## config.mk

```make
export PLATFORM = ihp-sg13g2
export DESIGN_NAME = sarray_drain_deskew
export DESIGN_NICKNAME = d
export VERILOG_FILES = /design/src/rtl/sarray_drain_deskew.sv
export SDC_FILE = /design/constraint.sdc
export NUM_CORES = 1
export LEC_CHECK = 0
export ABC_AREA = 1
export BUFFER_PORTS_ARGS = -buffer_cell sg13g2_buf_2
export CAP_MARGIN = 25
export CORE_ASPECT_RATIO = 1.4
export CORE_MARGIN = 20
export CORE_UTILIZATION = 55
export DETAILED_ROUTE_END_ITERATION = 8
export MAX_ROUTING_LAYER = Metal4
export PLACE_DENSITY = 0.86
export SYNTH_ARGS = -nofsm -noshare
export SYNTH_HDL_FRONTEND = slang
export SYNTH_SLANG_ARGS = --single-unit
```

## constraint.sdc

```tcl
create_clock -name clk -period 2.2 [get_ports clk]
set_clock_uncertainty 0.1 [all_clocks]
set_input_delay 0.22 -clock clk [delete_from_list [all_inputs] [get_ports clk]]
set_output_delay 0.22 -clock clk [all_outputs]
set_load 0.02 [all_outputs]
```

## src/rtl/sarray_drain_deskew.sv

```systemverilog
// ============================================================================
// Module   : sarray_drain_deskew
// Brief    : Re-aligns skewed systolic-array result rows, validates them and
//            buffers them in a show-ahead FIFO with a valid/ready drain port.
// Revision : 1.0 - initial release
// ============================================================================
`default_nettype none

module sarray_drain_deskew #(
  parameter int SARRAY_W   = 4,
  parameter int DATA_WIDTH = 32,
  parameter int CNT_WIDTH  = 4,
  parameter int FIFO_DEPTH = 4
) (
  input  logic                             clk,
  input  logic                             rst,
  input  logic [SARRAY_W-1:0]              si_valid_i,
  input  logic [CNT_WIDTH*SARRAY_W-1:0]    si_cnt_i,
  input  logic [DATA_WIDTH*SARRAY_W-1:0]   si_data_i,
  output logic                             do_valid_o,
  input  logic                             do_ready_i,
  output logic [CNT_WIDTH-1:0]             do_cnt_o,
  output logic [DATA_WIDTH*SARRAY_W-1:0]   do_data_o,
  output logic [$clog2(FIFO_DEPTH+1)-1:0]  fifo_free_o,
  output logic                             err_skew_o,
  output logic                             err_ovf_o
);

  localparam int c_FREE_W = $clog2(FIFO_DEPTH + 1);
  localparam int c_PTR_W  = $clog2(FIFO_DEPTH);
  localparam int c_ROW_W  = DATA_WIDTH * SARRAY_W;

  logic [SARRAY_W-1:0]   w_al_valid;
  logic [CNT_WIDTH-1:0]  w_al_cnt  [SARRAY_W];
  logic [DATA_WIDTH-1:0] w_al_data [SARRAY_W];

  // Column c waits SARRAY_W-c cycles so every column of a row lands together.
  for (genvar c = 0; c < SARRAY_W; c++) begin : g_col
    localparam int c_DLY = SARRAY_W - c;
    logic                  r_v [c_DLY];
    logic [CNT_WIDTH-1:0]  r_c [c_DLY];
    logic [DATA_WIDTH-1:0] r_d [c_DLY];

    always_ff @(posedge clk) begin
      if (rst) begin
        for (int i = 0; i < c_DLY; i++) r_v[i] <= 1'b0;
      end else begin
        r_v[0] <= si_valid_i[c];
        for (int i = 1; i < c_DLY; i++) r_v[i] <= r_v[i-1];
      end
      r_c[0] <= si_cnt_i[c*CNT_WIDTH +: CNT_WIDTH];
      r_d[0] <= si_data_i[c*DATA_WIDTH +: DATA_WIDTH];
      for (int i = 1; i < c_DLY; i++) begin
        r_c[i] <= r_c[i-1];
        r_d[i] <= r_d[i-1];
      end
    end

    assign w_al_valid[c] = r_v[c_DLY-1];
    assign w_al_cnt[c]   = r_c[c_DLY-1];
    assign w_al_data[c]  = r_d[c_DLY-1];
  end

  logic               w_cnt_ok;
  logic [c_ROW_W-1:0] w_row;
  logic               w_push;
  logic               w_skew;

  always_comb begin
    w_cnt_ok = 1'b1;
    w_row    = '0;
    for (int c = 0; c < SARRAY_W; c++) begin
      if (w_al_cnt[c] != w_al_cnt[0]) w_cnt_ok = 1'b0;
      w_row[c*DATA_WIDTH +: DATA_WIDTH] = w_al_data[c];
    end
  end

  assign w_push = (&w_al_valid) & w_cnt_ok;
  assign w_skew = (|w_al_valid) & ~w_push;

  logic [CNT_WIDTH-1:0] r_mem_cnt  [FIFO_DEPTH];
  logic [c_ROW_W-1:0]   r_mem_data [FIFO_DEPTH];
  logic [c_PTR_W-1:0]   r_wr_ptr;
  logic [c_PTR_W-1:0]   r_rd_ptr;
  logic [c_FREE_W-1:0]  r_count;
  logic [c_FREE_W-1:0]  r_free;
  logic [c_FREE_W-1:0]  w_count_nxt;
  logic                 w_empty;
  logic                 w_full;
  logic                 w_pop;
  logic                 w_wr;
  logic                 w_drop;
  logic                 r_err_skew;
  logic                 r_err_ovf;

  function automatic logic [c_PTR_W-1:0] f_inc(input logic [c_PTR_W-1:0] p);
    return (p == c_PTR_W'(FIFO_DEPTH - 1)) ? '0 : p + 1'b1;
  endfunction

  assign w_empty = (r_count == '0);
  assign w_full  = (r_count == c_FREE_W'(FIFO_DEPTH));
  assign w_pop   = ~w_empty & do_ready_i;
  // A full FIFO still accepts a row when the head leaves in the same cycle.
  assign w_wr    = w_push & (~w_full | w_pop);
  assign w_drop  = w_push & w_full & ~w_pop;

  always_comb begin
    w_count_nxt = r_count;
    case ({w_wr, w_pop})
      2'b10:   w_count_nxt = r_count + 1'b1;
      2'b01:   w_count_nxt = r_count - 1'b1;
      default: w_count_nxt = r_count;
    endcase
  end

  always_ff @(posedge clk) begin
    if (rst) begin
      r_wr_ptr   <= '0;
      r_rd_ptr   <= '0;
      r_count    <= '0;
      r_free     <= c_FREE_W'(FIFO_DEPTH);
      r_err_skew <= 1'b0;
      r_err_ovf  <= 1'b0;
    end else begin
      if (w_wr)   r_wr_ptr <= f_inc(r_wr_ptr);
      if (w_pop)  r_rd_ptr <= f_inc(r_rd_ptr);
      r_count <= w_count_nxt;
      r_free  <= c_FREE_W'(FIFO_DEPTH) - w_count_nxt;
      if (w_skew) r_err_skew <= 1'b1;
      if (w_drop) r_err_ovf  <= 1'b1;
    end
  end

  always_ff @(posedge clk) begin
    if (!rst && w_wr) begin
      r_mem_cnt[r_wr_ptr]  <= w_al_cnt[0];
      r_mem_data[r_wr_ptr] <= w_row;
    end
  end

  assign do_valid_o  = ~w_empty;
  assign do_cnt_o    = w_empty ? '0 : r_mem_cnt[r_rd_ptr];
  assign do_data_o   = w_empty ? '0 : r_mem_data[r_rd_ptr];
  assign fifo_free_o = r_free;
  assign err_skew_o  = r_err_skew;
  assign err_ovf_o   = r_err_ovf;

endmodule

`default_nettype wire

```

=== Yosys cells after proc, flatten, opt, wreduce, memory -nomap -nowiden ===
Memories as Yosys holds them, arrays and structs flattened. A register that Yosys moved wholly into a read port is not among the register bits.
Index checks and enable logic that the tools add are counted.

* Input bits: 151
* Memory bits (writable): 898
* Output and inout bits: 138
* Memories: 14
* Word-level logic and storage cells: 87
* Bits in registers: 12

* Reduce and logical (&&, ||, !) cells: 6
* Add/subtract/negate cells: 5
* Bitwise operators: 20
* Equality and inequality tests: 8
* Muxes and demuxes: 28

{| class="wikitable"
|+ Memories
! memory !! depth !! bits a word !! read ports !! clocked after memory_dff !! wr ports !! line !! text
|-
| r_mem_data || 4 || 128 || 1 || 1 || 1 || 82 || <nowiki>logic [c_ROW_W-1:0] r_mem_data [FIFO_DEPTH];</nowiki>
|-
| g_col[0].r_d || 4 || 32 || 4 || 0 || 4 || 42 || <nowiki>logic [DATA_WIDTH-1:0] r_d [c_DLY];</nowiki>
|-
| g_col[1].r_d || 3 || 32 || 3 || 0 || 3 || 42 ||
|-
| g_col[2].r_d || 2 || 32 || 2 || 0 || 2 || 42 ||
|-
| g_col[3].r_d || 1 || 32 || 1 || 0 || 1 || 42 ||
|-
| g_col[0].r_c || 4 || 4 || 4 || 0 || 4 || 41 || <nowiki>logic [CNT_WIDTH-1:0] r_c [c_DLY];</nowiki>
|-
| +8 memories || - || - || - || - || - || - ||
|}

{| class="wikitable"
|+ Operator list
! operator !! number
|-
| two-way mux 128 bit || 1
|-
| two-way mux 1 bit || 19
|-
| two-way mux 2 bit || 6
|-
| inequality test 4 bit || 3
|-
| OR 1 bit || 10
|-
| bitwise AND 1 bit || 6
|-
| == test 2 bit (second input constant) || 3
|-
| case mux 3 bit (2 select lines) || 1
|-
| adder 2 x 1 -> 2 bit (second input constant) || 2
|-
| two-way mux 4 bit || 1
|-
| NOT 1 bit || 4
|-
| AND reduction 4 bit || 1
|-
| OR reduction 4 bit || 1
|-
| adder 3 x 1 -> 3 bit (second input constant) || 1
|-
| == test 3 bit (second input constant) || 1
|-
| logical NOT 3 bit || 1
|-
| subtractor 3 x 1 -> 3 bit (second input constant) || 1
|-
| subtractor 3 bit (first input constant) || 1
|-
| == test 2 x 1 -> 1 bit (second input constant) || 1
|-
| logical AND 1 bit || 1
|-
| logical NOT 1 bit || 1
|-
| OR reduction 1 bit || 1
|}

=== Depth between registers and ports, before layout ===
Gate-level depths: netlist (run 1).

* Word-level depth: 9
* Mapped depth: 15
* Mapped depth without buffers: 14

=== Worst setup path after synthesis (run 1) ===
No wires, ideal clock.

* Kind: register to register
* Start point: mem g_col[0].r_c[12][3] (netlist: g_col[0].r_c[3][3])
* End point: mem r_mem_data[1][100] (netlist name)
* Arrival: 1.175 ns
* Clock period less this slack: 1.398 ns
* Required time: 1.977 ns
* Path buffers: 5
* Setup slack: 0.802 ns
* Cell stages (with the launch flop): 16
* Cells stage by stage: dfrbpq_1 -> buf_8 -> inv_8 -> nand2_2 -> nand2_1 -> nand2_2 -> nor2_1 -> nand2_1 -> nor3_2 -> buf_8 -> nand4_1 -> buf_4 -> buf_16 -> buf_16 -> nand2_1 -> o21ai_1

{| class="wikitable"
|+ RTL lines
! item !! line
|-
| from (decl) || 41
|-
| to (decl) || 82
|}

==> results_dict.tcl, run 1 <==
set metrics [dict create \
    r2r_cells 13 \
    drt_iter0_markers 2285 \
    critPathMaxStageDelay_ns 0.25 \
    numClockSinks 911 \
    clkPwrFrac_pct 37.7 \
    syn2layout_area_growth_pct 27.8 \
    grt_max_degree 17 \
    ys_ff_latch 911 \
    dp_hpwl_um 88700 \
    drv_fanout 1 \
    tightest_slew_ns 0.320 \
    syn_inst 3409 \
    clock_path_buffers 4 \
    wl_um 141000 \
    crit_slowest_cell "buf_1" \
    fmax_ghz 0.486 \
    ys_warn_count 4 \
    start_kind "flip-flop" \
    netSwitchingFraction_pct 20.2 \
    slew_headroom_pct 87.3 \
    worstPathMaxFanout 8 \
    drv_slew 0 \
    worstSetupPathDepth 7 \
    post_drt_wl_per_cell_um 27.7 \
    cp.required_ns 1.88 \
    fp.dieW_um 337 \
    fp.dieH_um 455 \
    grt-ovfl-total 0 \
    io_buffers 288 \
    grt_usage_pct 16.2 \
    nWellTaps 0 \
    vdd_drop_max_v 0.0193 \
    core_area_um2 122000 \
    maxCapViolations 0 \
    crit_arrival_ns 1.74 \
    die-area_um2 153000 \
    outcome "finished, violations left" \
    cts_tree "done" \
    clock_latency_ns 0.40 \
    min_period_over_period_pct 93.4 \
    drc_errors 0 \
    crit_family "buffers and inverters" \
    via_per_inst 5.70 \
    seq_area_frac_synth_pct 65.9 \
    ios 289 \
    crit_path_end_kind "output pin" \
    placed_cell_area_um2 76000 \
    cts_root_buf "buf_16" \
    fillCellCount 4729 \
    avgSynthCellArea_um2 19.9 \
    hp-class "flip-flop to flip-flop" \
    synth_area_um2 67700 \
    path_clk_slew_ns 0.02 \
    fin_hold_ws_ns 0.0859 \
    numCtsBuffers 163 \
    fin_util_pct 70.9 \
    violations "max-fanout violations" \
    vias 29000 \
    period_needed_ns 2.06 \
    ys_types 28 \
    antenna_found_initial 2 \
    path_buf_inv 4 \
    drive_gt1_share_pct 13.0 \
    finish.net_count 5229 \
    comb_power_share_pct 12.1 \
    p_leak_nw 2970 \
    power_density_nw_per_um2 523 \
    switchingPower_w 0.00916 \
    gp_congestion 0.675 \
    initial_utilization_pct 55.5 \
    intPower_w 0.0361 \
    first_global_vias 28300 \
    drtPass1Iterations 5 \
    final_hold_viol_count 0 \
    p_seq_share_pct 50.2 \
    setup_viol_count_final 0 \
    postLayoutCellArea_um2 86500 \
    path_class "flip-flop to output pin" \
    grt_pass1_wl_um 212000 \
    drtAntennaViolNets 0 \
    path_cells "buf_2 > buf_1 > buf_1 > nand2b_1 > nand3_1 > a21oi_1 > buf_2" \
    worstHoldPathCells 0 \
    cts_htree_levels 5 \
    rows 109 \
]
==> worst register-to-register path: cells and delay by family, from the launching register on <==
family          cells  stage delay (ns)
simple gates        7             0.66
compound gates      1             0.12
flops               1             0.28
buf+inv             5             0.72
==> cell type report <==
class                   instances  area [µm²]  share of cell area [%]
diodes                          2        10.9                  0.0126
clock buffers                 177        8030                    9.28
clock inverters                 1        5.44                 0.00629
inverters                     288        1600                    1.85
multi-input cells            1974       17300                    20.0
flip-flops and latches        911       44600                    51.6
tie cells                     911        6610                    7.64
repair buffers                829        8360                    9.66
==> per-stage QoR <==
| stage | instances | setup slack, ns | TNS (ns) | total power (W) |
|---|---|---|---|---|
| after floorplan | 4319 | 0.802 | 0 | 0.0257 |
| final | 5093 | 0.144 | 0 | 0.0453 |
| after global routing | 5093 | -0.0151 | -0.0151 | 0.0464 |
| after CTS | 5088 | 0.00504 | 0 | 0.0450 |
| after global placement | 4755 | 0.405 | 0 | 0.0277 |
| after detailed placement | 4759 | 0.0332 | 0 | 0.0278 |
==> logic make-up after synthesis <==
group / Yosys count / share of synthesized area (%)
and+or+nand+nor: 1031 / 12.8
AOI/OAI and AO/OA: 939 / 12.6
DFF: 911 / 65.9
buffers and inverters: 523 / 8.57
other: 1 / 0.0107
xor gates and xnor gates: 4 / 0.0857
==> power groups by stage <==
stage          Sequential (W)  Clock (W)  Combinational, W
2_1_floorplan          0.0228          0           0.00283
3_3_place_gp           0.0229          0           0.00479
3_5_place_dp           0.0229          0           0.00491
4_1_cts                0.0227     0.0170           0.00522
5_1_grt                0.0228     0.0177           0.00593
6_report               0.0227     0.0171           0.00547
==> Yosys cell counts, drive strengths merged <==
master  number  area, µm²
nor3         7       85.3
nor4         1       10.9
tiehi        1       7.26
nand3      145       1320
nand2      572       4510
o21ai      668       6060
nand2b     266       2410
a22oi        1       10.8
and3         2       25.4
xnor2        4       58.1
a21oi      270       2450
dfrbpq     911      44600
and2         1       9.07
buf        235       4210
nand4        3       32.7
inv        288       1590
nor2        21        174
nor2b       13        118
==> flip-flops by register name (all words and copies together), names as in the netlist, named ones only <==
name,cells
r_mem_data,512
g_col.r_c,40
fifo_free_o,2
g_col.r_d,320
r_rd_ptr,2
r_count,3
err_ovf_o,1
err_skew_o,1
r_wr_ptr,2
g_col.r_v,10
r_mem_cnt,16
==> path summary, 6_finish.rpt <==
kind                      start            endpoint  slack (ns)
min reg2reg  g_col[1].r_c[0][5]  g_col[1].r_c[0][9]        0.09
max                   flip-flop      do_data_o[102]        0.14
min          g_col[1].r_c[0][5]  g_col[1].r_c[0][9]        0.09
max reg2reg  g_col[0].r_c[3][3]   r_mem_data[2][87]        0.18
==> cells in the final DEF, fill, tap and decap left out, types with 15 or more instances in the layout <==
master / n
buf_1: 314
a21oi_1: 268
nor2_1: 15
inv_1: 282
buf_16: 178
dlygate4sd3_1: 150
buf_2: 336
o21ai_1: 668
tiehi: 911
nand2_1: 473
nand2b_1: 266
nand3_1: 145
dfrbpq_1: 910
nand2_2: 99
==> metal layers <==
layer | vias to the layer above | track usage (%) | routed length, µm
Metal1 | 14300 | - | -
Metal2 | 13200 | 31.9 | 77000
Metal3 | 1475 | 15.9 | 53300
Metal4 | 0 | 0.875 | 10800
Metal5 | - | - | 0
==> timing repair <==
action	in CTS	in global routing
setup endpoints to repair	93	78
pin swaps	1	2
setup buffers	1	3
gates resized for setup	6	14
hold buffers	150	0
cloned	0	0
endpoints found under the hold margin	154	0
(Power assumes the default switching activity.)
==> run 2, diff against run 1 <==
- CORE_ASPECT_RATIO: 1.4 -> 0.8
- PLACE_DENSITY: 0.86 -> 0.77
==> results_dict.tcl, run 2 (synthesized netlist as in run 1, its figures left out) <==
set metrics [dict create \
    via_per_inst 5.22 \
    setup_viol_count_final 0 \
    numCtsBuffers 163 \
    r2r_cells 10 \
    worstPathMaxFanout 8 \
    crit_family "buffers and inverters" \
    cts_tree "done" \
    ios 289 \
    path_class "flip-flop to output pin" \
    r2r_end "r_mem_data[3][52]" \
    cts_htree_levels 5 \
    gp_congestion 0.654 \
    drive_gt1_share_pct 12.8 \
    crit_arrival_ns 1.71 \
    fin_util_pct 71.3 \
    grt_pass1_wl_um 190000 \
    fp.dieH_um 354 \
    outcome "finished, violations left" \
    cp.required_ns 1.88 \
    nWellTaps 0 \
    diodes 0 \
    fmax_ghz 0.492 \
    fp.dieW_um 432 \
    p_leak_nw 2860 \
    slew_headroom_pct 88.1 \
    critPathMaxStageDelay_ns 0.27 \
    final_common_cell "tiehi" \
    post_drt_wl_per_cell_um 24.0 \
    initial_utilization_pct 55.8 \
    path_clk_slew_ns 0.02 \
    critical_path.endpoint "do_data_o[75]" \
    min_period_over_period_pct 92.4 \
    first_global_vias 27700 \
    clock_latency_ns 0.40 \
    fin_hold_ws_ns 0.0857 \
    grt_max_degree 17 \
    dp_hpwl_um 85100 \
    finish.net_count 5233 \
    r2r-start "g_col[0].r_c[3][3]" \
    antenna_found_initial 0 \
    fillCellCount 5001 \
    top_regs "r_mem_data x512, g_col.r_d x320, g_col.r_c x40" \
    violations "max-fanout violations" \
    regMostFlops "r_mem_data" \
    fin_tns_setup_ns 0 \
    cts_root_buf "buf_16" \
    start_kind "flip-flop" \
    grt-ovfl-total 0 \
    placed_cell_area_um2 76000 \
    drc_errors 0 \
    rsz0062_at_grt "false" \
    hp-class "flip-flop to flip-flop" \
    total_power_w 0.0449 \
    rows 82 \
    crit_slowest_cell "dfrbpq_2" \
    path_buf_inv 6 \
    worstSetupPathDepth 9 \
    maxCapViolations 0 \
    period_needed_ns 2.03 \
    die-area_um2 153000 \
    io_buffers 288 \
    numClockSinks 911 \
    wl_um 122000 \
    core_area_um2 121000 \
    path_cells "inv_4 > buf_8 > buf_2 > buf_8 > buf_1 > nand2b_1 > nand3_1 > a21oi_1 > buf_2" \
    vdd_drop_max_v 0.0236 \
    clock_path_buffers 4 \
    drtAntennaViolNets 0 \
    syn2layout_area_growth_pct 27.8 \
    drt_iter0_markers 1311 \
    grt_usage_pct 14.1 \
    drv_slew 0 \
    postLayoutCellArea_um2 86600 \
    drtPass1Iterations 5 \
    drv_fanout 1 \
    rrSetupSlack_ns 0.24 \
    final_hold_viol_count 0 \
    final_cell_mix "tiehi (911), dfrbpq_1 (910), o21ai_1 (668)" \
    tightest_slew_ns 0.298 \
    power_density_nw_per_um2 519 \
    vias 26600 \
    largest_register_ffs 512 \
    crit_path_end_kind "output pin" \
]
==> run 2: changes by cell type in the layout (fill, tap and decap cells not counted) <==
cell	delta
inv_2	+1
buf_2	-10
inv_1	-1
dlygate4sd3_1	+1
antennanp	-2
buf_8	+4
buf_4	-1
buf_16	-1
buf_1	+11
==> run 2: worst min-delay path by stage <==
stage	depth (start not counted)	endpoint	start
after floorplan	0	g_col[0].r_c[1][0]	g_col[0].r_c[0][0]
after global placement	0	g_col[0].r_d[3][3]	g_col[0].r_d[2][3]
after detailed placement	0	g_col[0].r_d[2][12]	g_col[0].r_d[1][12]
after CTS	0	g_col[1].r_d[0][88]	g_col[1].r_d[0][56]
after global routing	0	g_col[1].r_d[0][88]	g_col[1].r_d[0][56]
final	0	g_col[2].r_d[0][45]	g_col[2].r_d[0][13]
==> run 2: metal layers <==
metal | GRT usage [%] | wire (µm) | up-vias
Metal4 | 0.183 | 3180 | 0
Metal2 | 25.9 | 67200 | 11800
Metal5 | - | 0 | -
Metal3 | 15.8 | 51900 | 504
Metal1 | - | - | 14300
==> run 2: final cells by class <==
cell class / count / area [µm²] / area share [%]
sequential: 911 / 44600 / 51.6
tie: 911 / 6610 / 7.64
multi-input combinational: 1974 / 17300 / 20.0
clock buffer: 177 / 8030 / 9.28
clock inverter: 1 / 5.44 / 0.00629
inverter: 288 / 1600 / 1.85
timing repair buffer: 833 / 8400 / 9.70
==> run 2: per-stage QoR <==
step                instances  setup slack, ns
floorplan                4319            0.802
global placement         4762            0.114
detailed placement       4762           0.0332
CTS                      5092          0.00979
global route             5095          0.00232
finish                   5095            0.168
==> run 2: report_power, final <==
part           internal (W)  switching (W)
Sequential           0.0226       0.000110
Clock                0.0117        0.00524
Combinational       0.00180        0.00344
==> run 2: worst register-to-register path, stage delays in order (launching register included) <==
cell      delay [ns]
dfrbpq_1        0.27
xnor2_1         0.15
nand2_1         0.09
nor3_2          0.12
nand2_2         0.13
nor2_2          0.10
nand4_1         0.15
buf_4           0.18
buf_1           0.20
buf_1           0.22
o21ai_1         0.12
==> run 2: repair_timing <==
action,in CTS,in global routing
setup endpoints to repair,116,34
gates resized for setup,5,10
hold buffers,151,0
setup buffers,1,3
pin swaps,1,1
hold endpoints to repair,155,0
==> run 3, diff against run 2 <==
- CORE_ASPECT_RATIO: 0.8 -> 1.75
- PLACE_DENSITY: 0.77 -> default
- PLACE_DENSITY_LB_ADDON: default -> 0.05
==> results_dict.tcl, run 3 (synthesized netlist as in run 1, its figures left out) <==
set metrics [dict create \
    setup_viol_count_final 0 \
    crit_path_end_kind "output pin" \
    worst_hold_startpoint "g_col[1].r_c[0][6]" \
    numCtsBuffers 163 \
    slew_headroom_pct 89.4 \
    p_seq_share_pct 50.8 \
    post_drt_wl_per_cell_um 23.2 \
    regMostFlops "r_mem_data" \
    crit_arrival_ns 1.67 \
    path_clk_slew_ns 0.02 \
    min_period_over_period_pct 90.4 \
    crit_family "buffers and inverters" \
    core_area_um2 122000 \
    final_cell_mix "tiehi (911), dfrbpq_1 (910), o21ai_1 (668)" \
    rows 122 \
    first_global_vias 26400 \
    grt_usage_pct 13.6 \
    comb_power_share_pct 11.4 \
    cts_tree "done" \
    largest_register_ffs 512 \
    drc_errors 0 \
    switchingPower_w 0.00869 \
    path_buf_inv 4 \
    grt_pass1_wl_um 181000 \
    critPathMaxStageDelay_ns 0.24 \
    tightest_slew_ns 0.266 \
    drv_slew 0 \
    final_hold_viol_count 0 \
    antenna_found_initial 0 \
    postLayoutCellArea_um2 86300 \
    crit_slowest_cell "dfrbpq_2" \
    rrSetupSlack_ns 0.25 \
    netSwitchingFraction_pct 19.4 \
    outcome "finished, violations left" \
    worstPathMaxFanout 8 \
    top_regs "r_mem_data x512, g_col.r_d x320, g_col.r_c x40" \
    io_buffers 288 \
    path_class "flip-flop to output pin" \
    fp.dieW_um 305 \
    diodes 0 \
    cp_common_cell "buf_1" \
    p_leak_nw 2860 \
    initial_utilization_pct 55.4 \
    drt_iter0_markers 1087 \
    ios 289 \
    violations "max-fanout violations" \
    r2r-start "g_col[0].r_c[3][3]" \
    clock_latency_ns 0.39 \
    grt-ovfl-total 0 \
    vdd_drop_max_v 0.0134 \
    period_needed_ns 1.99 \
    finish.net_count 5218 \
    fmax_ghz 0.503 \
    drive_gt1_share_pct 13.1 \
    maxCapViolations 0 \
    gp_congestion 0.673 \
    drtPass1Iterations 5 \
    numClockSinks 911 \
    intPower_w 0.0360 \
    syn2layout_area_growth_pct 27.5 \
    fin_tns_setup_ns 0 \
    power_density_nw_per_um2 518 \
    cts_root_buf "buf_16" \
    dp_hpwl_um 87500 \
    grt_max_degree 17 \
    path_cells "buf_1 > buf_1 > buf_1 > nand2b_1 > nand3_1 > a21oi_1 > buf_2" \
    fp.dieH_um 504 \
    multi_input_area_um2 17300 \
    final_common_cell "tiehi" \
    nWellTaps 0 \
    clkPwrFrac_pct 37.8 \
    fillCellCount 5389 \
    wl_um 118000 \
    drv_fanout 1 \
    cts_htree_levels 5 \
    drtAntennaViolNets 0 \
    via_per_inst 5.07 \
    clock_path_buffers 4 \
    hp-class "flip-flop to flip-flop" \
    rsz0062_at_grt "false" \
    start_kind "flip-flop" \
    placed_cell_area_um2 75700 \
    regArea_um2 44600 \
    die-area_um2 154000 \
    vias 25800 \
    cp.required_ns 1.88 \
]
-- run 3: worst reg2reg max path, stage by stage (launching register included) --
cell	delay, ns
dfrbpq_1	0.26
nand2_1	0.08
nand2_1	0.05
nand2_1	0.06
nor2_1	0.07
nand2_1	0.07
nor3_2	0.20
nand4_1	0.19
buf_4	0.18
buf_2	0.11
buf_1	0.16
buf_1	0.18
o21ai_1	0.12
-- run 3: area by class of cell --
class	count	share of cell area (%)
tie cells	911	7.66
clock buffers	177	9.30
repair buffers	818	9.43
inverters	288	1.85
clock inverters	1	0.00631
multi-input cells	1974	20.0
flip-flops and latches	911	51.7
-- run 3: routing by layer --
layer | wire length (µm) | vias to the layer above | track usage [%]
Metal1 | - | 14300 | -
Metal4 | 2460 | 0 | 0.0382
Metal3 | 46000 | 392 | 13.9
Metal2 | 69300 | 11100 | 26.6
Metal5 | 0 | - | -
-- run 3: metrics by stage --
| step | total power, W | instances | hold slack, ns | utilization, % | worst slack, ns |
|---|---|---|---|---|---|
| detailed placement | 0.0278 | 4752 | 0.0842 | 62.0 | 0.247 |
| CTS | 0.0448 | 5080 | 0.0579 | 70.6 | 0.0000653 |
| global placement | 0.0277 | 4750 | 0.0840 | 62.0 | 0.331 |
| finish | 0.0447 | 5080 | 0.0874 | 70.6 | 0.212 |
| global route | 0.0461 | 5080 | 0.0753 | 70.6 | 0.000558 |
| floorplan | 0.0257 | 4319 | 0.0836 | - | 0.802 |
-- run 3: path summary, 6_finish.rpt --
| path | to | cells after the start |
|---|---|---|
| max | do_data_o[57] | 7 |
| min | g_col[1].r_c[0][10] | 0 |
| max reg2reg | r_mem_cnt[1][3] | 12 |
| min reg2reg | g_col[1].r_c[0][10] | 0 |
-- run 3: timing repair --
action                     4_1_cts  5_1_grt
resized for setup                4       25
hold buffers                   150        0
hold endpoints to repair       153        0
setup buffers                    0        0
setup endpoints to repair       54       76
-- run 3: power by group through the flow --
stage / logic, W / clock network (W) / registers [W]
final: 0.00509 / 0.0169 / 0.0227
after global placement: 0.00483 / 0 / 0.0229
after floorplan: 0.00283 / 0 / 0.0228
after global routing: 0.00569 / 0.0176 / 0.0228
after detailed placement: 0.00486 / 0 / 0.0229
after CTS: 0.00506 / 0.0170 / 0.0227
